Note: the PDK is modified. The flow below ran on IHP SG13G2 with a modified .lib file, in which the cells' delays, pin capacitances and power were randomly rescaled. The results are therefore not those of the original IHP SG13G2. The other PDK files (.lef, .gds, wire RC) are unchanged.

$ cat src/rtl/wash_cycle_sequencer_pkg.sv
// Shared types for the wash cycle sequencer.
// Phase encoding, motor codes and phase ordering helpers.
package wash_cycle_sequencer_pkg;

  typedef enum logic [3:0] {
    PH_IDLE        = 4'd0,
    PH_FILL        = 4'd1,
    PH_WASH        = 4'd2,
    PH_DRAIN1      = 4'd3,
    PH_RINSE       = 4'd4,
    PH_DRAIN2      = 4'd5,
    PH_SPIN        = 4'd6,
    PH_DONE        = 4'd7,
    PH_ABORT_DRAIN = 4'd8
  } phase_e;

  localparam logic [1:0] MOTOR_OFF     = 2'b00;
  localparam logic [1:0] MOTOR_AGITATE = 2'b01;
  localparam logic [1:0] MOTOR_SPIN    = 2'b10;

  // True for the timed phases that pause and abort act on.
  function automatic logic is_active(phase_e ph);
    return (ph >= PH_FILL) && (ph <= PH_SPIN);
  endfunction

  // Phase that follows cur, skipping zero-length wash/rinse/spin.
  function automatic phase_e next_phase(
    phase_e cur,
    logic   wash_nz,
    logic   rinse_nz,
    logic   spin_nz
  );
    phase_e nxt;
    nxt = PH_DONE;
    unique case (cur)
      PH_FILL:   nxt = wash_nz  ? PH_WASH  : PH_DRAIN1;
      PH_WASH:   nxt = PH_DRAIN1;
      PH_DRAIN1: nxt = rinse_nz ? PH_RINSE : PH_DRAIN2;
      PH_RINSE:  nxt = PH_DRAIN2;
      PH_DRAIN2: nxt = spin_nz  ? PH_SPIN  : PH_DONE;
      default:   nxt = PH_DONE;
    endcase
    return nxt;
  endfunction

endpackage

$ cat src/rtl/wash_cycle_sequencer_phase_timer.sv
// Phase timer: tick prescaler plus time-unit down-counter.
// expire flags the tick that consumes the last unit.
module wash_cycle_sequencer_phase_timer #(
  parameter int TICK_DIV = 10,
  parameter int W        = 5
) (
  input  logic         clk,
  input  logic         rst_n,
  input  logic         load,
  input  logic [W-1:0] load_val,
  input  logic         hold,
  output logic [W-1:0] remaining,
  output logic         expire
);

  localparam int PW = (TICK_DIV > 1) ? $clog2(TICK_DIV) : 1;
  localparam logic [PW-1:0] LAST = PW'(TICK_DIV - 1);

  logic [PW-1:0] presc_q, presc_d;
  logic [W-1:0]  rem_q, rem_d;
  logic          tick;

  // Prescaler/counter next state; load wins over hold.
  always_comb begin
    tick    = !hold && (presc_q == LAST);
    expire  = tick && (rem_q == W'(1));
    presc_d = presc_q;
    rem_d   = rem_q;
    if (load) begin
      presc_d = '0;
      rem_d   = load_val;
    end else if (!hold) begin
      if (tick) begin
        presc_d = '0;
        rem_d   = rem_q - 1'b1;
      end else begin
        presc_d = presc_q + 1'b1;
      end
    end
  end

  // Timer state registers.
  always_ff @(posedge clk or negedge rst_n) begin
    if (!rst_n) begin
      presc_q <= '0;
      rem_q   <= '0;
    end else begin
      presc_q <= presc_d;
      rem_q   <= rem_d;
    end
  end

  assign remaining = rem_q;

endmodule

$ cat src/rtl/wash_cycle_sequencer.sv
// Washing machine cycle sequencer: fill, wash, drain, rinse,
// drain, spin, with pause, abort drain and registered actuators.
module wash_cycle_sequencer
  import wash_cycle_sequencer_pkg::*;
#(
  parameter int TICK_DIV    = 10,
  parameter int DRAIN_UNITS = 2,
  parameter int W           = 5
) (
  input  logic         clk,
  input  logic         rst_n,
  input  logic         start,
  input  logic         pause,
  input  logic         abort,
  input  logic [W-1:0] wash_in,
  input  logic [W-1:0] rinse_in,
  input  logic [W-1:0] spin_in,
  input  logic [W-1:0] cloth_in,
  output logic [3:0]   phase,
  output logic [W-1:0] remaining,
  output logic         valve_in,
  output logic         drain_pump,
  output logic [1:0]   motor,
  output logic         door_lock,
  output logic         busy,
  output logic         done
);

  localparam logic [W-1:0] DRAIN_U = W'(DRAIN_UNITS);

  phase_e       phase_q, phase_d;
  phase_e       nxt_phase;
  logic [W-1:0] nxt_units;
  logic [W-1:0] wash_q, wash_d;
  logic [W-1:0] rinse_q, rinse_d;
  logic [W-1:0] spin_q, spin_d;
  logic         valve_q, valve_d;
  logic         pump_q, pump_d;
  logic [1:0]   motor_q, motor_d;
  logic         lock_q, lock_d;
  logic         busy_q, busy_d;
  logic         done_q, done_d;
  logic         load;
  logic [W-1:0] load_val;
  logic         hold;
  logic         expire;

  wash_cycle_sequencer_phase_timer #(
    .TICK_DIV (TICK_DIV),
    .W        (W)
  ) u_phase_timer (
    .clk       (clk),
    .rst_n     (rst_n),
    .load      (load),
    .load_val  (load_val),
    .hold      (hold),
    .remaining (remaining),
    .expire    (expire)
  );

  // Successor of the current timed phase and its duration.
  always_comb begin
    nxt_phase = next_phase(phase_q, wash_q != '0,
                           rinse_q != '0, spin_q != '0);
    nxt_units = '0;
    unique case (nxt_phase)
      PH_WASH:   nxt_units = wash_q;
      PH_RINSE:  nxt_units = rinse_q;
      PH_SPIN:   nxt_units = spin_q;
      PH_DRAIN1: nxt_units = DRAIN_U;
      PH_DRAIN2: nxt_units = DRAIN_U;
      default:   nxt_units = '0;
    endcase
  end

  // Phase FSM: start, abort, expiry; timer load and hold.
  always_comb begin
    phase_d  = phase_q;
    wash_d   = wash_q;
    rinse_d  = rinse_q;
    spin_d   = spin_q;
    load     = 1'b0;
    load_val = '0;
    hold     = !(is_active(phase_q) ||
                 phase_q == PH_ABORT_DRAIN) ||
               (pause && is_active(phase_q));
    unique case (phase_q)
      PH_IDLE: begin
        if (start && cloth_in != '0) begin
          phase_d  = PH_FILL;
          wash_d   = wash_in;
          rinse_d  = rinse_in;
          spin_d   = spin_in;
          load     = 1'b1;
          load_val = cloth_in;
        end
      end
      PH_DONE: phase_d = PH_IDLE;
      PH_ABORT_DRAIN: begin
        if (expire) phase_d = PH_IDLE;
      end
      default: begin
        if (abort) begin
          phase_d  = PH_ABORT_DRAIN;
          load     = 1'b1;
          load_val = DRAIN_U;
        end else if (expire) begin
          phase_d  = nxt_phase;
          load     = 1'b1;
          load_val = nxt_units;
        end
      end
    endcase
  end

  // Actuator decode for the upcoming phase, gated by pause.
  always_comb begin
    valve_d = 1'b0;
    pump_d  = 1'b0;
    motor_d = MOTOR_OFF;
    unique case (phase_d)
      PH_FILL:  valve_d = 1'b1;
      PH_WASH:  motor_d = MOTOR_AGITATE;
      PH_RINSE: begin
        valve_d = 1'b1;
        motor_d = MOTOR_AGITATE;
      end
      PH_SPIN: begin
        motor_d = MOTOR_SPIN;
        pump_d  = 1'b1;
      end
      PH_DRAIN1, PH_DRAIN2, PH_ABORT_DRAIN:
        pump_d = 1'b1;
      default: ;
    endcase
    if (pause && is_active(phase_d)) begin
      valve_d = 1'b0;
      pump_d  = 1'b0;
      motor_d = MOTOR_OFF;
    end
    lock_d = phase_d != PH_IDLE;
    busy_d = phase_d != PH_IDLE;
    done_d = phase_d == PH_DONE;
  end

  // State, latched settings and registered outputs.
  always_ff @(posedge clk or negedge rst_n) begin
    if (!rst_n) begin
      phase_q <= PH_IDLE;
      wash_q  <= '0;
      rinse_q <= '0;
      spin_q  <= '0;
      valve_q <= 1'b0;
      pump_q  <= 1'b0;
      motor_q <= MOTOR_OFF;
      lock_q  <= 1'b0;
      busy_q  <= 1'b0;
      done_q  <= 1'b0;
    end else begin
      phase_q <= phase_d;
      wash_q  <= wash_d;
      rinse_q <= rinse_d;
      spin_q  <= spin_d;
      valve_q <= valve_d;
      pump_q  <= pump_d;
      motor_q <= motor_d;
      lock_q  <= lock_d;
      busy_q  <= busy_d;
      done_q  <= done_d;
    end
  end

  assign phase      = phase_q;
  assign valve_in   = valve_q;
  assign drain_pump = pump_q;
  assign motor      = motor_q;
  assign door_lock  = lock_q;
  assign busy       = busy_q;
  assign done       = done_q;

endmodule

$ cat config.mk
export PLATFORM = ihp-sg13g2
export DESIGN_NAME = wash_cycle_sequencer
export DESIGN_NICKNAME = d
export VERILOG_FILES = /design/src/rtl/wash_cycle_sequencer_pkg.sv /design/src/rtl/wash_cycle_sequencer_phase_timer.sv /design/src/rtl/wash_cycle_sequencer.sv
export SDC_FILE = /design/constraint.sdc
export NUM_CORES = 1
export LEC_CHECK = 0
export ABC_CLOCK_PERIOD_IN_PS = 2100
export BUFFER_PORTS_ARGS = -buffer_cell sg13g2_buf_2
export CORE_MARGIN = 20
export CORE_UTILIZATION = 57
export CTS_BUF_LIST = sg13g2_buf_8
export DETAILED_ROUTE_END_ITERATION = 10
export LIB_FILES = /design/modified/sg13g2_stdcell_typ_1p20V_25C.lib
export PLACE_DENSITY = 0.9
export SETUP_SLACK_MARGIN = 0.4
export SLEW_MARGIN = 20
export SYNTH_ARGS = -nofsm -noshare
export SYNTH_HDL_FRONTEND = slang
export SYNTH_SLANG_ARGS = --single-unit
$ cat constraint.sdc
create_clock -name clk -period 2.1 [get_ports clk]
set_clock_uncertainty 0.2 [all_clocks]
set_input_delay 0.315 -clock clk [delete_from_list [all_inputs] [get_ports clk]]
set_output_delay 0.315 -clock clk [all_outputs]
set_load 0.02 [all_outputs]
$ cat ihp-sg13g2_excerpts/config.mk
# Some lines of ihp-sg13g2/config.mk
# A value set with ?= is a default, which the design's own settings replace.
export DONT_USE_CELLS += \
sg13g2_lgcp_1 \
sg13g2_sighold \
sg13g2_slgcp_1 \
sg13g2_dfrbp_2
export IO_PLACER_V ?= Metal2
export IO_PLACER_H ?= Metal3
export CORE_MARGIN ?= 17.5
export PLACE_DENSITY ?= 0.65
export MIN_ROUTING_LAYER    ?= Metal2
export MAX_ROUTING_LAYER    ?= Metal5
$ cat ihp-sg13g2_excerpts/tech.lef
# Some lines of ihp-sg13g2/lef/sg13g2_tech.lef
LAYER Metal2
  TYPE ROUTING ;
  DIRECTION VERTICAL ;
  PITCH 0.48 ;
  WIDTH 0.20 ;
END Metal2
LAYER Metal3
  TYPE ROUTING ;
  DIRECTION HORIZONTAL ;
  PITCH 0.42 ;
  WIDTH 0.20 ;
END Metal3
LAYER Metal4
  TYPE ROUTING ;
  DIRECTION VERTICAL ;
  PITCH 0.48 ;
  WIDTH 0.20 ;
END Metal4
LAYER Metal5
  TYPE ROUTING ;
  DIRECTION HORIZONTAL ;
  PITCH 0.42 ;
  WIDTH 0.20 ;
END Metal5
# Some lines of ihp-sg13g2/lef/sg13g2_stdcell.lef
SITE CoreSite
  CLASS CORE ;
  SIZE 0.48 BY 3.78 ;
END CoreSite
$ cat ihp-sg13g2_excerpts/setRC.tcl
# Some lines of ihp-sg13g2/setRC.tcl
# Resistance in kohm and capacitance in pF, per um of wire. Final timing uses extracted values instead.
set_layer_rc -layer Metal2 -resistance 2.53519E-03 -capacitance 1.69121E-04
set_layer_rc -layer Metal3 -resistance 1.54329E-03 -capacitance 1.82832E-04
set_layer_rc -layer Metal4 -resistance 6.31424E-04 -capacitance 1.66454E-04
set_layer_rc -layer Metal5 -resistance 6.84051E-04 -capacitance 8.57431E-05
set_wire_rc -signal -resistance 2.07259E-03 -capacitance 1.73072E-04
set_wire_rc -clock -resistance 2.48603E-03 -capacitance 1.44812E-04
$ cat ihp-sg13g2_excerpts/modified/cells.lib
/* modified .lib: these are not the original PDK's values */
/* An excerpt, not the whole library; the values are the modified ones that the flow read. It holds,
   for a selection of cell families, the type with the most total area after synthesis of run 1. It
   also covers part of the worst setup path after synthesis of run 1. Some of that path's arcs have
   their delay table, with only the index points near the path's slews and loads. Where several
   tables fit an arc's edges, the slowest sets its delay; tables that set no delay on this path are
   left out. The other tables are samples, cut to their first index points. Everything else is left
   out. */
/* /design/modified/sg13g2_stdcell_typ_1p20V_25C.lib (modified) */
library (sg13g2_stdcell_typ_1p20V_25C) {
  delay_model : table_lookup;
  capacitive_load_unit (1,pf);
  leakage_power_unit : "1pW";
  time_unit : "1ns";
  voltage_unit : "1V";
  input_threshold_pct_fall : 50;
  input_threshold_pct_rise : 50;
  nom_voltage : 1.2;
  output_threshold_pct_fall : 50;
  output_threshold_pct_rise : 50;
  slew_lower_threshold_pct_fall : 20;
  slew_lower_threshold_pct_rise : 20;
  slew_upper_threshold_pct_fall : 80;
  slew_upper_threshold_pct_rise : 80;
  power_lut_template (POWER_7x7ds1) {
    variable_1 : input_transition_time;
    variable_2 : total_output_net_capacitance;
  }
  lu_table_template (TIMING_DELAY_7x7ds1) {
    variable_1 : input_net_transition;
    variable_2 : total_output_net_capacitance;
  }
  power_lut_template (passive_POWER_7x1ds1) {
    variable_1 : input_transition_time;
  }
  cell (sg13g2_a21o_2) {
    area : 14.5152;
    pin (X) {
      direction : "output";
      function : "((A1*A2)+B1)";
      timing () {
        related_pin : "A2";
        timing_sense : positive_unate;
        timing_type : combinational;
        when : "!B1";
        cell_fall (TIMING_DELAY_7x7ds1) {
          index_1 ("0.0186, 0.0966, 0.174");
          index_2 ("0.001, 0.0468");
          values ( \
            "0.0992919, 0.160441", \
            "0.124619, 0.185814", \
            "0.143719, 0.205939" \
          );
        }
      }
    }
    pin (A1) {
      direction : "input";
      capacitance : 0.00376835;
      rise_capacitance : 0.00372403;
      fall_capacitance : 0.00381268;
    }
    pin (A2) {
      direction : "input";
      capacitance : 0.00376009;
      rise_capacitance : 0.00379529;
      fall_capacitance : 0.0037249;
    }
    pin (B1) {
      direction : "input";
      capacitance : 0.00357309;
      rise_capacitance : 0.00363385;
      fall_capacitance : 0.00351233;
    }
  }
  cell (sg13g2_a21oi_1) {
    area : 9.072;
    cell_leakage_power : 65.2519;
    pin (Y) {
      direction : "output";
      function : "!((A1*A2)+B1)";
      internal_power () {
        related_pin : "B1";
        rise_power (POWER_7x7ds1) {
          index_1 ("0.0186, 0.0966");
          index_2 ("0.001, 0.0234");
          values ( \
            "0.00167563, 0.00200996", \
            "0.00163122, 0.00182401" \
          );
        }
      }
    }
    pin (A1) {
      direction : "input";
      capacitance : 0.0039181;
      rise_capacitance : 0.0038817;
      fall_capacitance : 0.0039545;
    }
    pin (A2) {
      direction : "input";
      capacitance : 0.00396434;
      rise_capacitance : 0.00402457;
      fall_capacitance : 0.00390411;
    }
    pin (B1) {
      direction : "input";
      capacitance : 0.00374178;
      rise_capacitance : 0.00383344;
      fall_capacitance : 0.00365013;
    }
  }
  cell (sg13g2_and2_1) {
    area : 9.072;
    cell_leakage_power : 90.8226;
    pin (X) {
      direction : "output";
      function : "(A*B)";
    }
    pin (A) {
      direction : "input";
      capacitance : 0.00310192;
      rise_capacitance : 0.00310413;
      fall_capacitance : 0.0030997;
    }
    pin (B) {
      direction : "input";
      capacitance : 0.00309407;
      rise_capacitance : 0.00315919;
      fall_capacitance : 0.00302894;
    }
  }
  cell (sg13g2_and4_1) {
    area : 14.5152;
    pin (X) {
      direction : "output";
      function : "(A*B*C*D)";
      timing () {
        related_pin : "B";
        timing_sense : positive_unate;
        timing_type : combinational;
        cell_fall (TIMING_DELAY_7x7ds1) {
          index_1 ("0.0186, 0.0966");
          index_2 ("0.001, 0.0234");
          values ( \
            "0.0607438, 0.1115", \
            "0.0937473, 0.145402" \
          );
        }
      }
    }
    pin (A) {
      direction : "input";
      capacitance : 0.00289112;
      rise_capacitance : 0.00287481;
      fall_capacitance : 0.00290743;
    }
    pin (B) {
      direction : "input";
      capacitance : 0.00304486;
      rise_capacitance : 0.00308692;
      fall_capacitance : 0.0030028;
    }
    pin (C) {
      direction : "input";
      capacitance : 0.00303925;
      rise_capacitance : 0.00309266;
      fall_capacitance : 0.00298584;
    }
    pin (D) {
      direction : "input";
      capacitance : 0.00304896;
      rise_capacitance : 0.00311389;
      fall_capacitance : 0.00298402;
    }
  }
  cell (sg13g2_buf_2) {
    area : 9.072;
    cell_leakage_power : 94.4034;
    pin (X) {
      direction : "output";
      function : "A";
    }
    pin (A) {
      direction : "input";
      capacitance : 0.00400747;
      rise_capacitance : 0.00407439;
      fall_capacitance : 0.00394055;
    }
  }
  cell (sg13g2_buf_8) {
    area : 23.5872;
    pin (X) {
      direction : "output";
      function : "A";
      timing () {
        related_pin : "A";
        timing_sense : positive_unate;
        timing_type : combinational;
        cell_fall (TIMING_DELAY_7x7ds1) {
          index_1 ("0.0186, 0.0966, 0.174");
          index_2 ("0.001, 0.1872");
          values ( \
            "0.0706057, 0.144014", \
            "0.112222, 0.186985", \
            "0.139929, 0.217116" \
          );
        }
      }
    }
    pin (A) {
      direction : "input";
      capacitance : 0.0131056;
      rise_capacitance : 0.0133245;
      fall_capacitance : 0.0128868;
    }
  }
  cell (sg13g2_dfrbpq_1) {
    area : 48.9888;
    cell_leakage_power : 301.204;
    pin (Q) {
      direction : "output";
      function : "IQ";
      timing () {
        related_pin : "CLK";
        timing_sense : non_unate;
        timing_type : rising_edge;
        cell_fall (TIMING_DELAY_7x7ds1) {
          index_1 ("0.0186, 0.0966");
          index_2 ("0.039, 0.0648");
          values ( \
            "0.258355, 0.318911", \
            "0.298499, 0.359023" \
          );
        }
      }
    }
    pin (CLK) {
      direction : "input";
      capacitance : 0.00276968;
      rise_capacitance : 0.00296935;
      fall_capacitance : 0.00253673;
      internal_power () {
        rise_power (passive_POWER_7x1ds1) {
          index_1 ("0.0186, 0.0966, 0.174");
          values ( \
            "0.0100526, 0.00970106, 0.00972508" \
          );
        }
      }
    }
    pin (D) {
      direction : "input";
      capacitance : 0.00141962;
      rise_capacitance : 0.00140953;
      fall_capacitance : 0.00142972;
    }
    pin (RESET_B) {
      direction : "input";
      capacitance : 0.00508666;
      rise_capacitance : 0.00509659;
      fall_capacitance : 0.00507838;
    }
    ff (IQ,IQN) {
      clear : "RESET_B'";
      clocked_on : "CLK";
      next_state : "D";
    }
  }
  cell (sg13g2_inv_1) {
    area : 5.4432;
    cell_leakage_power : 27.7214;
    pin (Y) {
      direction : "output";
      function : "!(A)";
      timing () {
        related_pin : "A";
        timing_sense : negative_unate;
        timing_type : combinational;
        cell_rise (TIMING_DELAY_7x7ds1) {
          index_1 ("0.0186, 0.0966");
          index_2 ("0.001, 0.0234");
          values ( \
            "0.0242663, 0.100178", \
            "0.0470034, 0.150307" \
          );
        }
      }
    }
    pin (A) {
      direction : "input";
      capacitance : 0.00392841;
      rise_capacitance : 0.0039993;
      fall_capacitance : 0.00385752;
    }
  }
  cell (sg13g2_mux2_1) {
    area : 18.144;
    cell_leakage_power : 137.95;
    pin (X) {
      direction : "output";
      function : "(!S*A0)+(S*A1)";
      timing () {
        related_pin : "S";
        timing_sense : negative_unate;
        timing_type : combinational;
        when : "(A0 * !A1)";
        cell_fall (TIMING_DELAY_7x7ds1) {
          index_1 ("0.0966, 0.174, 0.3294, 0.6408");
          index_2 ("0.001, 0.0234, 0.039");
          values ( \
            "0.134154, 0.185638, 0.213912", \
            "0.150747, 0.202139, 0.23053", \
            "0.17455, 0.226015, 0.254328", \
            "0.209365, 0.260849, 0.289236" \
          );
        }
      }
      internal_power () {
        related_pin : "S";
        rise_power (POWER_7x7ds1) {
          index_1 ("0.0186, 0.0966");
          index_2 ("0.001, 0.0234, 0.039");
          values ( \
            "0.0114367, 0.0119163, 0.0119509", \
            "0.0113216, 0.0117769, 0.0118505" \
          );
        }
      }
    }
    pin (A0) {
      direction : "input";
      capacitance : 0.00297519;
      rise_capacitance : 0.00302062;
      fall_capacitance : 0.00292975;
    }
    pin (A1) {
      direction : "input";
      capacitance : 0.00308653;
      rise_capacitance : 0.00313178;
      fall_capacitance : 0.00304128;
    }
    pin (S) {
      direction : "input";
      capacitance : 0.00540383;
      rise_capacitance : 0.00545335;
      fall_capacitance : 0.00535431;
    }
  }
  cell (sg13g2_nand3_1) {
    area : 9.072;
    cell_leakage_power : 57.542;
    pin (Y) {
      direction : "output";
      function : "!(A*B*C)";
      timing () {
        related_pin : "C";
        timing_sense : negative_unate;
        timing_type : combinational;
        cell_rise (TIMING_DELAY_7x7ds1) {
          index_1 ("0.0966, 0.174");
          index_2 ("0.001, 0.0234");
          values ( \
            "0.0716342, 0.161927", \
            "0.0919645, 0.20323" \
          );
        }
      }
    }
    pin (A) {
      direction : "input";
      capacitance : 0.00403168;
      rise_capacitance : 0.00408204;
      fall_capacitance : 0.00398132;
    }
    pin (B) {
      direction : "input";
      capacitance : 0.00421329;
      rise_capacitance : 0.00436087;
      fall_capacitance : 0.0040657;
    }
    pin (C) {
      direction : "input";
      capacitance : 0.00417084;
      rise_capacitance : 0.00434035;
      fall_capacitance : 0.00400133;
    }
  }
  cell (sg13g2_nor2_1) {
    area : 7.2576;
    cell_leakage_power : 33.9986;
    pin (Y) {
      direction : "output";
      function : "!(A+B)";
    }
    pin (A) {
      direction : "input";
      capacitance : 0.00319271;
      rise_capacitance : 0.00316279;
      fall_capacitance : 0.00322264;
    }
    pin (B) {
      direction : "input";
      capacitance : 0.00306501;
      rise_capacitance : 0.00314241;
      fall_capacitance : 0.00298761;
    }
  }
  cell (sg13g2_nor4_2) {
    area : 21.7728;
    pin (Y) {
      direction : "output";
      function : "!(A+B+C+D)";
      timing () {
        related_pin : "B";
        timing_sense : negative_unate;
        timing_type : combinational;
        cell_rise (TIMING_DELAY_7x7ds1) {
          index_1 ("0.0966, 0.174, 0.3294");
          index_2 ("0.001, 0.0468");
          values ( \
            "0.102782, 0.318168", \
            "0.115662, 0.334731", \
            "0.133407, 0.366137" \
          );
        }
      }
    }
    pin (A) {
      direction : "input";
      capacitance : 0.00604682;
      rise_capacitance : 0.00597697;
      fall_capacitance : 0.00611667;
    }
    pin (B) {
      direction : "input";
      capacitance : 0.00600302;
      rise_capacitance : 0.0059848;
      fall_capacitance : 0.00602122;
    }
    pin (C) {
      direction : "input";
      capacitance : 0.00595566;
      rise_capacitance : 0.00598516;
      fall_capacitance : 0.00592617;
    }
    pin (D) {
      direction : "input";
      capacitance : 0.00581067;
      rise_capacitance : 0.00600461;
      fall_capacitance : 0.00561672;
    }
  }
  cell (sg13g2_o21ai_1) {
    area : 9.072;
    cell_leakage_power : 62.0536;
    pin (Y) {
      direction : "output";
      function : "!((A1+A2)*B1)";
      timing () {
        related_pin : "A1";
        timing_sense : negative_unate;
        timing_type : combinational;
        cell_rise (TIMING_DELAY_7x7ds1) {
          index_1 ("0.0186, 0.0966, 0.174");
          index_2 ("0.001, 0.0234");
          values ( \
            "0.0541416, 0.181138", \
            "0.0772321, 0.207386", \
            "0.092246, 0.22985" \
          );
        }
      }
    }
    pin (A1) {
      direction : "input";
      capacitance : 0.00431558;
      rise_capacitance : 0.00443415;
      fall_capacitance : 0.00419702;
    }
    pin (A2) {
      direction : "input";
      capacitance : 0.00427597;
      rise_capacitance : 0.00451525;
      fall_capacitance : 0.00403668;
    }
    pin (B1) {
      direction : "input";
      capacitance : 0.00410833;
      rise_capacitance : 0.00422351;
      fall_capacitance : 0.00399314;
    }
  }
  cell (sg13g2_or4_1) {
    area : 14.5152;
    cell_leakage_power : 57.0901;
    pin (X) {
      direction : "output";
      function : "(A+B+C+D)";
      timing () {
        related_pin : "B";
        timing_sense : positive_unate;
        timing_type : combinational;
        cell_fall (TIMING_DELAY_7x7ds1) {
          index_1 ("0.0186, 0.0966");
          index_2 ("0.001, 0.0234");
          values ( \
            "0.13418, 0.198511", \
            "0.15381, 0.218256" \
          );
        }
      }
    }
    pin (A) {
      direction : "input";
      capacitance : 0.002769;
      rise_capacitance : 0.00278309;
      fall_capacitance : 0.00275491;
    }
    pin (B) {
      direction : "input";
      capacitance : 0.00267195;
      rise_capacitance : 0.00270951;
      fall_capacitance : 0.0026344;
    }
    pin (C) {
      direction : "input";
      capacitance : 0.0026369;
      rise_capacitance : 0.00269145;
      fall_capacitance : 0.00258236;
    }
    pin (D) {
      direction : "input";
      capacitance : 0.00254905;
      rise_capacitance : 0.00266063;
      fall_capacitance : 0.00243747;
    }
  }
  cell (sg13g2_xnor2_1) {
    area : 14.5152;
    cell_leakage_power : 157.761;
    pin (Y) {
      direction : "output";
      function : "!(A^B)";
      timing () {
        related_pin : "A";
        timing_sense : non_unate;
        timing_type : combinational;
        cell_rise (TIMING_DELAY_7x7ds1) {
          index_1 ("0.0186, 0.0966, 0.174");
          index_2 ("0.001, 0.0234");
          values ( \
            "0.0511323, 0.17523", \
            "0.0770215, 0.205468", \
            "0.0931044, 0.231585" \
          );
        }
      }
    }
    pin (A) {
      direction : "input";
      capacitance : 0.00736454;
      rise_capacitance : 0.00740802;
      fall_capacitance : 0.00732107;
    }
    pin (B) {
      direction : "input";
      capacitance : 0.00666569;
      rise_capacitance : 0.00669359;
      fall_capacitance : 0.00663778;
    }
  }
}
# results with the modified .lib
# Cells and area after synthesis of run 1, for the excerpt's cell types
# synth_cell_usage
cell_type	count	area_um2
dfrbpq_1	34	1665.6
mux2_1	18	326.6
a21oi_1	18	163.3
o21ai_1	16	145.2
nor2_1	13	94.3
nand3_1	9	81.6
xnor2_1	5	72.6
nor4_2	3	65.3
and2_1	6	54.4
inv_1	10	54.4
or4_1	3	43.5
buf_2	4	36.3
a21o_2	2	29.0
and4_1	2	29.0
buf_8	1	23.6
other types (24)	65	696.6
all cells	209	3581.5

# Slew, load and delay along the worst setup path after synthesis of run 1
# OpenSTA, ideal clock, no wires.
# synth_path_start
path_kind	reg-to-reg
launch_clock_arrival_ns	0.0000
# synth_path_arcs
cell_type	arc	edge_in_out	input_transition_ns	load_cap_pF	arc_delay_ns	out_arrival_ns
dfrbpq_1	CLK->Q	rise->fall	0.0000	0.0508	0.2765	0.2765
nand3_1	C->Y	fall->rise	0.1700	0.0081	0.1258	0.4024
nand3_1	A->Y	rise->fall	0.0932	0.0148	0.1846	0.5870
nor4_2	B->Y	fall->rise	0.1741	0.0308	0.2583	0.8453
mux2_1	S->X	rise->fall	0.2547	0.0037	0.1694	1.0147
a21o_2	A2->X	fall->fall	0.0300	0.0129	0.1189	1.1336
buf_8	A->X	fall->fall	0.0359	0.0329	0.0924	1.2260
and4_1	B->X	fall->fall	0.0318	0.0026	0.0700	1.2960
or4_1	B->X	fall->fall	0.0207	0.0014	0.1359	1.4320
# synth_capture
t_arrival_ns	1.4320
required_time_ns	1.7724
setup_slack_ns	0.3404

# results with the modified .lib
==> results of run 1 <==
==> critical path, cell delays in order (launching register included) <==
cell,delay [ns]
dfrbpq_2,0.22
inv_4,0.05
nand4_1,0.23
nor4_2,0.24
buf_2,0.16
nor2_1,0.04
nand2b_2,0.18
inv_4,0.08
and4_1,0.13
or4_1,0.06
==> power breakdown <==
| part | switching, mW | internal (mW) |
|---|---|---|
| Combinational | 0.484 | 0.378 |
| Clock | 0.219 | 0.223 |
| Sequential | 0.150 | 1.11 |
==> layer usage <==
| layer | GRT usage | up-vias | part of all wire |
|---|---|---|---|
| Metal1 | - | 937 | - |
| Metal2 | 0.204 | 839 | 0.54 |
| Metal3 | 0.0980 | 71 | 0.40 |
| Metal4 | 0.00374 | 0 | 0.061 |
| Metal5 | 0 | - | 0 |
==> state kept, by name, indices dropped and copies added (netlist names) <==
register and count:
done 1, spin_q 5, phase 4, wash_q 5
rinse_q 5, motor 2, valve_in 1, busy 1
drain_pump 1, u_phase_timer.remaining 5, u_phase_timer.presc_q 4
==> cell usage in the layout (no fill, tap or decap), drive strengths merged, types with 3 or more instances in the layout <==
master,synthesis,routed
a221oi,3,3
mux2,19,19
nor3,8,8
inv,12,19
nand3,9,9
nand2b,8,8
a21oi,18,18
xnor2,5,5
nand3b,3,3
and2,6,6
dfrbpq,34,34
nor2b,5,5
a21o,4,4
nor4,9,9
buf,9,82
a22oi,4,4
o21ai,16,16
nand2,11,11
or4,3,3
nor2,13,13
==> stage by stage <==
step	util	total power, mW	worst slack, ns
final	0.748	2.56	0.399
after floorplan	-	1.82	0.401
after global routing	0.748	2.69	0.339
after global placement	0.667	1.99	0.219
after detailed placement	0.667	2.02	0.163
after CTS	0.729	2.50	0.396
==> worst min path at each step <==
stage,endpoint,slack (ns),startpoint,cells past startpoint
2_1_floorplan,u_phase_timer.presc_q[3],0.09,u_phase_timer.presc_q[3],2
3_3_place_gp,u_phase_timer.presc_q[3],0.10,u_phase_timer.presc_q[3],2
3_5_place_dp,u_phase_timer.presc_q[3],0.11,u_phase_timer.presc_q[3],2
4_1_cts,wash_q[4],0.05,wash_in[4],2
5_1_grt,wash_q[1],0.05,wash_in[1],2
6_report,wash_q[4],0.06,wash_in[4],2
==> timing repair <==
action / 4_1_cts / 5_1_grt
pin swaps: 4 / 9
resized for setup: 16 / 11
setup buffers: 10 / 6
setup endpoints to repair: 18 / 19
==> cell type report <==
cell class / instances / area, um2
fillers: 246 / 1500
repair buffers: 73 / 673
inverters: 12 / 83.5
clock inverters: 7 / 38.1
clock buffers: 9 / 212
flip-flops and latches: 34 / 1680
multi-input cells: 154 / 1760
==> kinds of logic (layout without fill, tap and decap cells) <==
kind of cell	after synthesis	count (layout)	synth area share
compound gates	45	45	0.126
xor+xnor	6	6	0.0243
buf+inv	21	101	0.0491
flops	34	34	0.465
mux	19	19	0.0968
simple gates	84	84	0.239
==> flow_metrics.py, run 1 <==
metrics = {
    "outcome": {
        "run_status": "finished clean",
    },
    "clock_network": {
        "insertion_delay_ns": 0.22,
        "clockBufferDepth": 2,
        "cts_hold_buf": 0,
        "clock_sinks": 34,
        "cts_htree_levels": 3,
        "tritoncts.num_buffers": 9,
        "cts_tree": "done",
        "cts_root_buf": "buf_8",
        "clkSlewWorstSetupHoldPaths_ns": 0.03,
    },
    "detailed_routing": {
        "route.vias.total": 1847,
        "metal2_length_mm": 3.99,
        "metal4RoutedLength_um": 452,
        "wl_metal3_mm": 2.99,
        "drt_first_pass_iters": 4,
        "detail_route.iter0.violations": 211,
        "drt_drc": 0,
        "drt-wirelength-per-cell_um": 25.7,
        "ant_nets": 0,
        "drt-vias-per-instance": 6.39,
        "routed_wl_mm": 7.44,
    },
    "synthesis": {
        "synthCells": 209,
        "yosys_warnings": 1,
        "syn-mean-instance-area_um2": 17.1,
        "synth.distinct_cells": 39,
        "yosys.area.top_type": "dfrbpq_1",
        "synth_most_common_cell": "dfrbpq_1",
        "syn_nets": 234,
        "mappedNetlistArea_um2": 3580,
        "synthesis_stage_register_bit_count": 34,
        "ys_seq_area_frac": 0.465,
        "postSynth.topFlopCell": "dfrbpq_1",
        "synth_top_area_share": 0.465,
        "synth.cells.most_frequent": "dfrbpq_1 (34), a21oi_1 (18), mux2_1 (18)",
        "yosys-top-cells-area": "dfrbpq_1 (47%), mux2_1 (9.1%), a21oi_1 (4.6%)",
    },
    "timing": {
        "post-route-period-util": 0.810,
        "timing_worst_slew_pin_value_ns": 0.284,
        "setup-tns-final_ns": 0,
        "final-hold-violation-count": 0,
        "grt_setup_unrepaired": "true",
        "timing.hold.ws_ns": 0.0649,
        "final.min_clock_period_ns": 1.70,
        "final_count_of_negative_setup_slack_endpoints": 0,
        "fanout_violations": 0,
        "timing.slew.headroom": 0.887,
        "achievable-frequency_ghz": 0.588,
        "timing.final.max_slew_violations": 0,
    },
    "critical_path": {
        "ff2ff_setup_slack_ns": 0.40,
        "crit_end": "drain_pump",
        "timing.critical_path.fanout_max": 6,
        "rr_startpoint": "u_phase_timer.remaining[3]",
        "startpoint_class": "register",
        "setup.worst_path.end_class": "register",
        "setup.worst_path.class": "reg -> reg",
        "crit_required_ns": 2.01,
        "worstPathArrival_ns": 1.61,
        "timing.rr.end": "drain_pump",
        "critPathLaunch": "u_phase_timer.remaining[3]",
        "reg2regPathDepth": 9,
    },
    "layout": {
        "post_route_cells_drive_above_1_share": 0.315,
        "n_antenna_cell": 0,
        "synthesis_to_finish_area_growth_pct": 24.3,
        "number_of_nets_in_the_layout": 309,
        "stdcell_area_um2": 4450,
        "final-instance-count-excl-fill": 289,
    },
    "floorplan": {
        "placementRows": 20,
        "floorplan.io_pins": 41,
        "fp.dieArea_um2": 14200,
        "placeableCoreArea_um2": 5950,
        "initial_utilization": 0.602,
        "tapcell.inserted": 0,
        "die_x_um": 119,
        "die-height_um": 119,
    },
    "placed_design": {
        "finalWeightedCongestion": 0.530,
        "place.port_buffers": 40,
        "placed_instance_area_um2": 3970,
        "placed_cells": 257,
        "place.detailed.hpwl_mm": 5.35,
    },
    "global_route": {
        "initial_antenna_violation_count": 0,
        "number_of_global_route_vias_before_repair": 1747,
        "first_pass_grt_wire_length_mm": 11.2,
        "globalRouteTotalUtil": 0.0727,
        "globalRouteOverflowTotal": 0,
        "grt_max_degree": 9,
    },
    "flow_run": {
        "timing.max_cap.violations": 0,
    },
    "power_and_ir_drop": {
        "total_leakage_power_nw": 63.2,
        "ir_drop_mv": 4.71,
        "pwr_density_cell_nw_per_um2": 576,
    },
    "hold_path": {
        "hp-class": "in -> reg",
    },
}
Power figures use the tool's default switching activity.
==> run 2, diff against run 1 <==
--- a/config.mk
+++ b/config.mk
@@ -5,7 +5,7 @@
 export SDC_FILE = /design/constraint.sdc
 export NUM_CORES = 1
 export LEC_CHECK = 0
-export ABC_CLOCK_PERIOD_IN_PS = 2100
+export ABC_CLOCK_PERIOD_IN_PS = 1750
 export BUFFER_PORTS_ARGS = -buffer_cell sg13g2_buf_2
 export CORE_MARGIN = 20
 export CORE_UTILIZATION = 57
==> constraint.sdc (replaced) <==
create_clock -name clk -period 1.75 [get_ports clk]
set_clock_uncertainty 0.2 [all_clocks]
set_input_delay 0.2625 -clock clk [delete_from_list [all_inputs] [get_ports clk]]
set_output_delay 0.2625 -clock clk [all_outputs]
set_load 0.02 [all_outputs]
# results with the modified .lib
==> flow_metrics.py, run 2 (synthesis results as in run 1) <==
metrics = {
    "outcome": {
        "run_status": "finished clean",
    },
    "floorplan": {
        "die_x_um": 119,
        "tapcell.inserted": 0,
        "die-height_um": 119,
        "placementRows": 20,
        "placeableCoreArea_um2": 5950,
        "initial_utilization": 0.602,
        "floorplan.io_pins": 41,
        "fp.dieArea_um2": 14200,
    },
    "detailed_routing": {
        "wl_metal3_mm": 3.16,
        "ant_nets": 0,
        "drt_drc": 0,
        "detail_route.iter0.violations": 200,
        "metal2_length_mm": 4.31,
        "drt-wirelength-per-cell_um": 26.1,
        "drt_first_pass_iters": 4,
        "routed_wl_mm": 7.93,
        "metal4RoutedLength_um": 465,
        "drt-vias-per-instance": 6.23,
        "route.vias.total": 1893,
    },
    "global_route": {
        "grt_max_degree": 9,
        "globalRouteTotalUtil": 0.0793,
        "number_of_global_route_vias_before_repair": 1901,
        "globalRouteOverflowTotal": 0,
        "first_pass_grt_wire_length_mm": 12.1,
        "initial_antenna_violation_count": 0,
    },
    "timing": {
        "final-hold-violation-count": 0,
        "timing.slew.headroom": 0.890,
        "grt_setup_unrepaired": "true",
        "timing.final.max_slew_violations": 0,
        "timing.hold.ws_ns": 0.0138,
        "fanout_violations": 0,
        "timing_worst_slew_pin_value_ns": 0.275,
        "post-route-period-util": 0.960,
        "final.min_clock_period_ns": 1.68,
        "setup-tns-final_ns": 0,
        "final_count_of_negative_setup_slack_endpoints": 0,
        "achievable-frequency_ghz": 0.595,
    },
    "clock_network": {
        "clkSlewWorstSetupHoldPaths_ns": 0.03,
        "cts_htree_levels": 3,
        "tritoncts.num_buffers": 9,
        "clockBufferDepth": 2,
        "insertion_delay_ns": 0.22,
        "cts_root_buf": "buf_8",
        "cts_tree": "done",
        "clock_sinks": 34,
    },
    "layout": {
        "most-common-layout-cells": "buf_2 (51), buf_1 (29), dfrbpq_1 (26), mux2_1 (18)",
        "number_of_nets_in_the_layout": 324,
        "post_route_cells_drive_above_1_share": 0.345,
        "mostFrequentLayoutCell": "buf_2",
        "synthesis_to_finish_area_growth_pct": 29.3,
        "n_antenna_cell": 0,
        "utilization": 0.778,
    },
    "placed_design": {
        "place.port_buffers": 40,
        "finalWeightedCongestion": 0.515,
        "place.detailed.hpwl_mm": 5.39,
    },
    "critical_path": {
        "setup.worst_path.class": "reg -> reg",
        "reg2regPathDepth": 8,
        "path_cells": "nand2b_1 -> nand3_1 -> nor4_2 -> buf_2 -> mux2_1 -> a21o_2 -> buf_2 -> or4_1",
        "rr_startpoint": "phase[3]",
        "cp_slowest_cell": "dfrbpq_2",
        "most_common_cell_type_on_the_critical_path": "buf_2",
        "cpPeakStageDelay_ns": 0.24,
        "timing.rr.end": "busy",
        "startpoint_class": "register",
        "ff2ff_setup_slack_ns": 0.07,
        "setup.worst_path.end_class": "register",
        "crit_required_ns": 1.65,
        "worstPathArrival_ns": 1.58,
        "timing.critical_path.fanout_max": 8,
    },
    "power_and_ir_drop": {
        "clock_power_share": 0.167,
        "pwr-share-comb": 0.351,
        "total_leakage_power_nw": 61.9,
        "swShare": 0.338,
        "pwr-share-seq": 0.482,
        "p_sw_mw": 1.06,
        "internal_power_mw": 2.08,
        "ir_drop_mv": 6.98,
        "pwr_density_cell_nw_per_um2": 677,
    },
    "hold_path": {
        "hp-class": "in -> reg",
        "hold_end": "rinse_q[4]",
        "min-delay-start": "rinse_in[4]",
        "whs_path_depth": 3,
    },
    "flow_run": {
        "timing.max_cap.violations": 0,
    },
}
==> run 2: cell types whose count changed in the layout (fill, tap and decap cells not counted), moves of 2 or more <==
| cell | previous run | this run |
|---|---|---|
| buf_1 | 22 | 29 |
| nor2_2 | 2 | 4 |
| buf_2 | 45 | 51 |
| nor2_1 | 11 | 9 |
| and2_1 | 6 | 4 |
| and2_2 | 0 | 2 |
==> run 2: critical path, delay by kind of cell, from the launching register on <==
kind | cells | cell delay (ns)
muxes | 1 | 0.14
buffers and inverters | 2 | 0.27
DFF | 1 | 0.24
AOI/OAI and AO/OA | 1 | 0.15
and+or+nand+nor | 4 | 0.54
==> run 2: routing by layer <==
metal | vias up | part of all wire | GRT usage
Metal5 | - | 0 | 0
Metal4 | 0 | 0.059 | 0.00238
Metal3 | 70 | 0.40 | 0.113
Metal2 | 868 | 0.54 | 0.216
Metal1 | 955 | - | -
==> run 2: how the worst max path moves through the flow <==
stage                               startpoint                          to  slack (ns)  cells past startpoint
floorplan                             phase[2]                  drain_pump        0.08                      8
finish                                phase[3]                        busy        0.07                      8
global route                          phase[3]  u_phase_timer.remaining[2]      0.0005                     10
global placement                         pause                  drain_pump        0.11                      9
CTS                 u_phase_timer.remaining[4]                        busy        0.11                      8
detailed placement                       pause  u_phase_timer.remaining[2]        0.04                      9
==> run 2: power groups by stage <==
stage	combinational, mW	sequential, mW	clock (mW)
finish	1.10	1.51	0.525
global route	1.19	1.54	0.559
CTS	1.02	1.50	0.532
detailed placement	0.970	1.50	0
global placement	0.941	1.49	0
floorplan	0.681	1.52	0
==> run 2: layout make-up <==
| type | instances | area, um2 |
|---|---|---|
| flip-flops and latches | 34 | 1680 |
| inverters | 12 | 83.5 |
| fillers | 217 | 1320 |
| clock inverters | 7 | 38.1 |
| clock buffers | 9 | 212 |
| repair buffers | 88 | 818 |
| multi-input cells | 154 | 1800 |
==> run 2: through the flow <==
stage	cell area, um2	worst slack (ns)	std cells	total power, mW
after floorplan	3610	0.0784	209	2.20
after global placement	4100	0.109	271	2.43
after detailed placement	4100	0.0419	271	2.47
after CTS	4500	0.109	295	3.05
after global routing	4630	0.000473	304	3.29
final	4630	0.0702	304	3.13
==> run 2: repair_timing <==
action | in CTS | in global routing
setup buffers | 8 | 8
gates resized for setup | 22 | 13
hold buffers | 0 | 1
setup endpoints to repair | 30 | 29
hold endpoints to repair | 0 | 1
pin swaps | 13 | 10
==> run 3, diff against run 2 <==
--- a/config.mk
+++ b/config.mk
@@ -7,12 +7,13 @@
 export LEC_CHECK = 0
 export ABC_CLOCK_PERIOD_IN_PS = 1750
 export BUFFER_PORTS_ARGS = -buffer_cell sg13g2_buf_2
+export CORE_ASPECT_RATIO = 1.75
 export CORE_MARGIN = 20
-export CORE_UTILIZATION = 57
+export CORE_UTILIZATION = 39
 export CTS_BUF_LIST = sg13g2_buf_8
 export DETAILED_ROUTE_END_ITERATION = 10
 export LIB_FILES = /design/modified/sg13g2_stdcell_typ_1p20V_25C.lib
-export PLACE_DENSITY = 0.9
+export PLACE_DENSITY = 0.67
 export SETUP_SLACK_MARGIN = 0.4
 export SLEW_MARGIN = 20
 export SYNTH_ARGS = -nofsm -noshare
# results with the modified .lib
==> flow_metrics.py, run 3 (synthesis results as in run 1) <==
metrics = {
    "critical_path": {
        "cpPeakStageDelay_ns": 0.24,
        "setup.worst_path.end_class": "register",
        "ff2ff_setup_slack_ns": 0.07,
        "worst_path_dominant_cell_family": "simple AND/OR/NAND/NOR gates",
        "crit_end": "drain_pump",
        "timing.critical_path.buf_inv": 1,
        "startpoint_class": "register",
        "rr_startpoint": "phase[3]",
        "critPathLaunch": "phase[3]",
        "worst-path-stages": 8,
        "crit_required_ns": 1.65,
        "setup.worst_path.class": "reg -> reg",
        "path_cells": "nand2b_1 -> nand3_1 -> nor4_2 -> buf_2 -> mux2_1 -> a21o_2 -> and4_1 -> or4_1",
        "timing.critical_path.fanout_max": 8,
        "timing.rr.end": "drain_pump",
        "cp_slowest_cell": "dfrbpq_2",
        "reg2regPathDepth": 8,
        "worstPathArrival_ns": 1.58,
    },
    "timing": {
        "post-route-period-util": 0.959,
        "final.min_clock_period_ns": 1.68,
        "timing_worst_slew_pin_value_ns": 0.306,
        "grt_setup_unrepaired": "true",
        "final-hold-violation-count": 0,
        "achievable-frequency_ghz": 0.596,
        "timing.slew.headroom": 0.878,
        "fanout_violations": 0,
        "final_count_of_negative_setup_slack_endpoints": 0,
        "timing.final.max_slew_violations": 0,
        "timing.hold.ws_ns": 0.0125,
        "final_critical_path_setup_slack_ns": 0.0709,
    },
    "global_route": {
        "globalRouteTotalUtil": 0.0578,
        "initial_antenna_violation_count": 0,
        "number_of_global_route_vias_before_repair": 1722,
        "globalRouteOverflowTotal": 0,
        "grt_max_degree": 9,
        "first_pass_grt_wire_length_mm": 11.5,
    },
    "floorplan": {
        "die_x_um": 112,
        "die-height_um": 167,
        "floorplan.io_pins": 41,
        "tapcell.inserted": 0,
        "placementRows": 32,
        "fp.dieArea_um2": 18800,
        "placeableCoreArea_um2": 8710,
        "initial_utilization": 0.411,
    },
    "detailed_routing": {
        "wl_metal3_mm": 2.66,
        "route.vias.total": 1820,
        "drt-wirelength-per-cell_um": 23.9,
        "metal2_length_mm": 4.63,
        "drt-vias-per-instance": 5.71,
        "metal4RoutedLength_um": 328,
        "ant_nets": 0,
        "highest-signal-layer": "Metal5",
        "drt_first_pass_iters": 4,
        "detail_route.iter0.violations": 143,
        "drt_drc": 0,
        "routed_wl_mm": 7.64,
    },
    "layout": {
        "stdcell_area_um2": 4810,
        "most-common-layout-cells": "buf_2 (49), buf_1 (41), dfrbpq_1 (28), mux2_1 (18), a21oi_1 (17)",
        "utilization": 0.552,
        "n_antenna_cell": 0,
        "post_route_cells_drive_above_1_share": 0.323,
        "number_of_nets_in_the_layout": 339,
        "mostFrequentLayoutCell": "buf_2",
        "synthesis_to_finish_area_growth_pct": 34.2,
    },
    "clock_network": {
        "clkSlewWorstSetupHoldPaths_ns": 0.03,
        "clockBufferDepth": 2,
        "clock_sinks": 34,
        "insertion_delay_ns": 0.23,
        "tritoncts.num_buffers": 9,
        "cts_root_buf": "buf_8",
        "cts_tree": "done",
        "cts_htree_levels": 3,
    },
    "power_and_ir_drop": {
        "ir_drop_mv": 10.2,
        "pwr_density_cell_nw_per_um2": 656,
        "total_leakage_power_nw": 127,
    },
    "hold_path": {
        "hp-class": "in -> reg",
        "whs_path_depth": 2,
    },
    "placed_design": {
        "place.port_buffers": 40,
        "place.detailed.hpwl_mm": 5.78,
        "finalWeightedCongestion": 0.506,
        "pre_cts_slack_ns": 0.0120,
        "placed_instance_area_um2": 4100,
    },
    "flow_run": {
        "timing.max_cap.violations": 0,
    },
    "outcome": {
        "run_status": "finished clean",
    },
}
-- run 3: changes by cell type in the layout (fill, tap and decap cells not counted), moves of 2 or more --
cell	before	now
buf_1	29	41
dlygate4sd3_1	1	6
buf_2	51	49
dfrbpq_1	26	28
dfrbpq_2	8	6
-- run 3: how the worst min path moves through the flow --
stage	from	endpoint
2_1_floorplan	u_phase_timer.presc_q[3]	u_phase_timer.presc_q[3]
5_1_grt	rinse_in[2]	rinse_q[2]
3_5_place_dp	u_phase_timer.presc_q[3]	u_phase_timer.presc_q[3]
6_report	spin_in[0]	spin_q[0]
3_3_place_gp	u_phase_timer.presc_q[3]	u_phase_timer.presc_q[3]
4_1_cts	spin_in[0]	spin_q[0]
-- run 3: layout make-up --
| type | count | area (um2) |
|---|---|---|
| clock inverters | 7 | 38.1 |
| repair buffers | 103 | 1000 |
| clock buffers | 9 | 212 |
| multi-input cells | 154 | 1790 |
| fillers | 501 | 3900 |
| flip-flops and latches | 34 | 1680 |
| inverters | 12 | 85.3 |
-- run 3: metrics by stage --
| step | setup TNS [ns] | total power, mW | instances |
|---|---|---|---|
| finish | 0 | 3.15 | 319 |
| global route | -0.00429 | 3.31 | 319 |
| CTS | 0 | 3.06 | 301 |
| detailed placement | 0 | 2.49 | 270 |
| global placement | 0 | 2.47 | 270 |
| floorplan | 0 | 2.20 | 209 |
-- run 3: per-layer routing --
metal | global-route usage | vias up
Metal5 | 0 | -
Metal4 | 0 | 3
Metal3 | 0.0716 | 54
Metal2 | 0.171 | 774
Metal1 | - | 989
-- run 3: what timing repair did --
action	4_1_cts	5_1_grt
hold buffers	0	6
setup buffers	15	12
pin swaps	11	15
setup endpoints to repair	30	30
hold endpoints to repair	0	6
resized for setup	12	20
-- run 3: report_power, final --
part | switching, mW | total [mW] | internal (mW)
clock | 0.255 | 0.522 | 0.267
combinational | 0.636 | 1.15 | 0.510
sequential | 0.159 | 1.48 | 1.33
total | 1.05 | 3.15 | 2.10
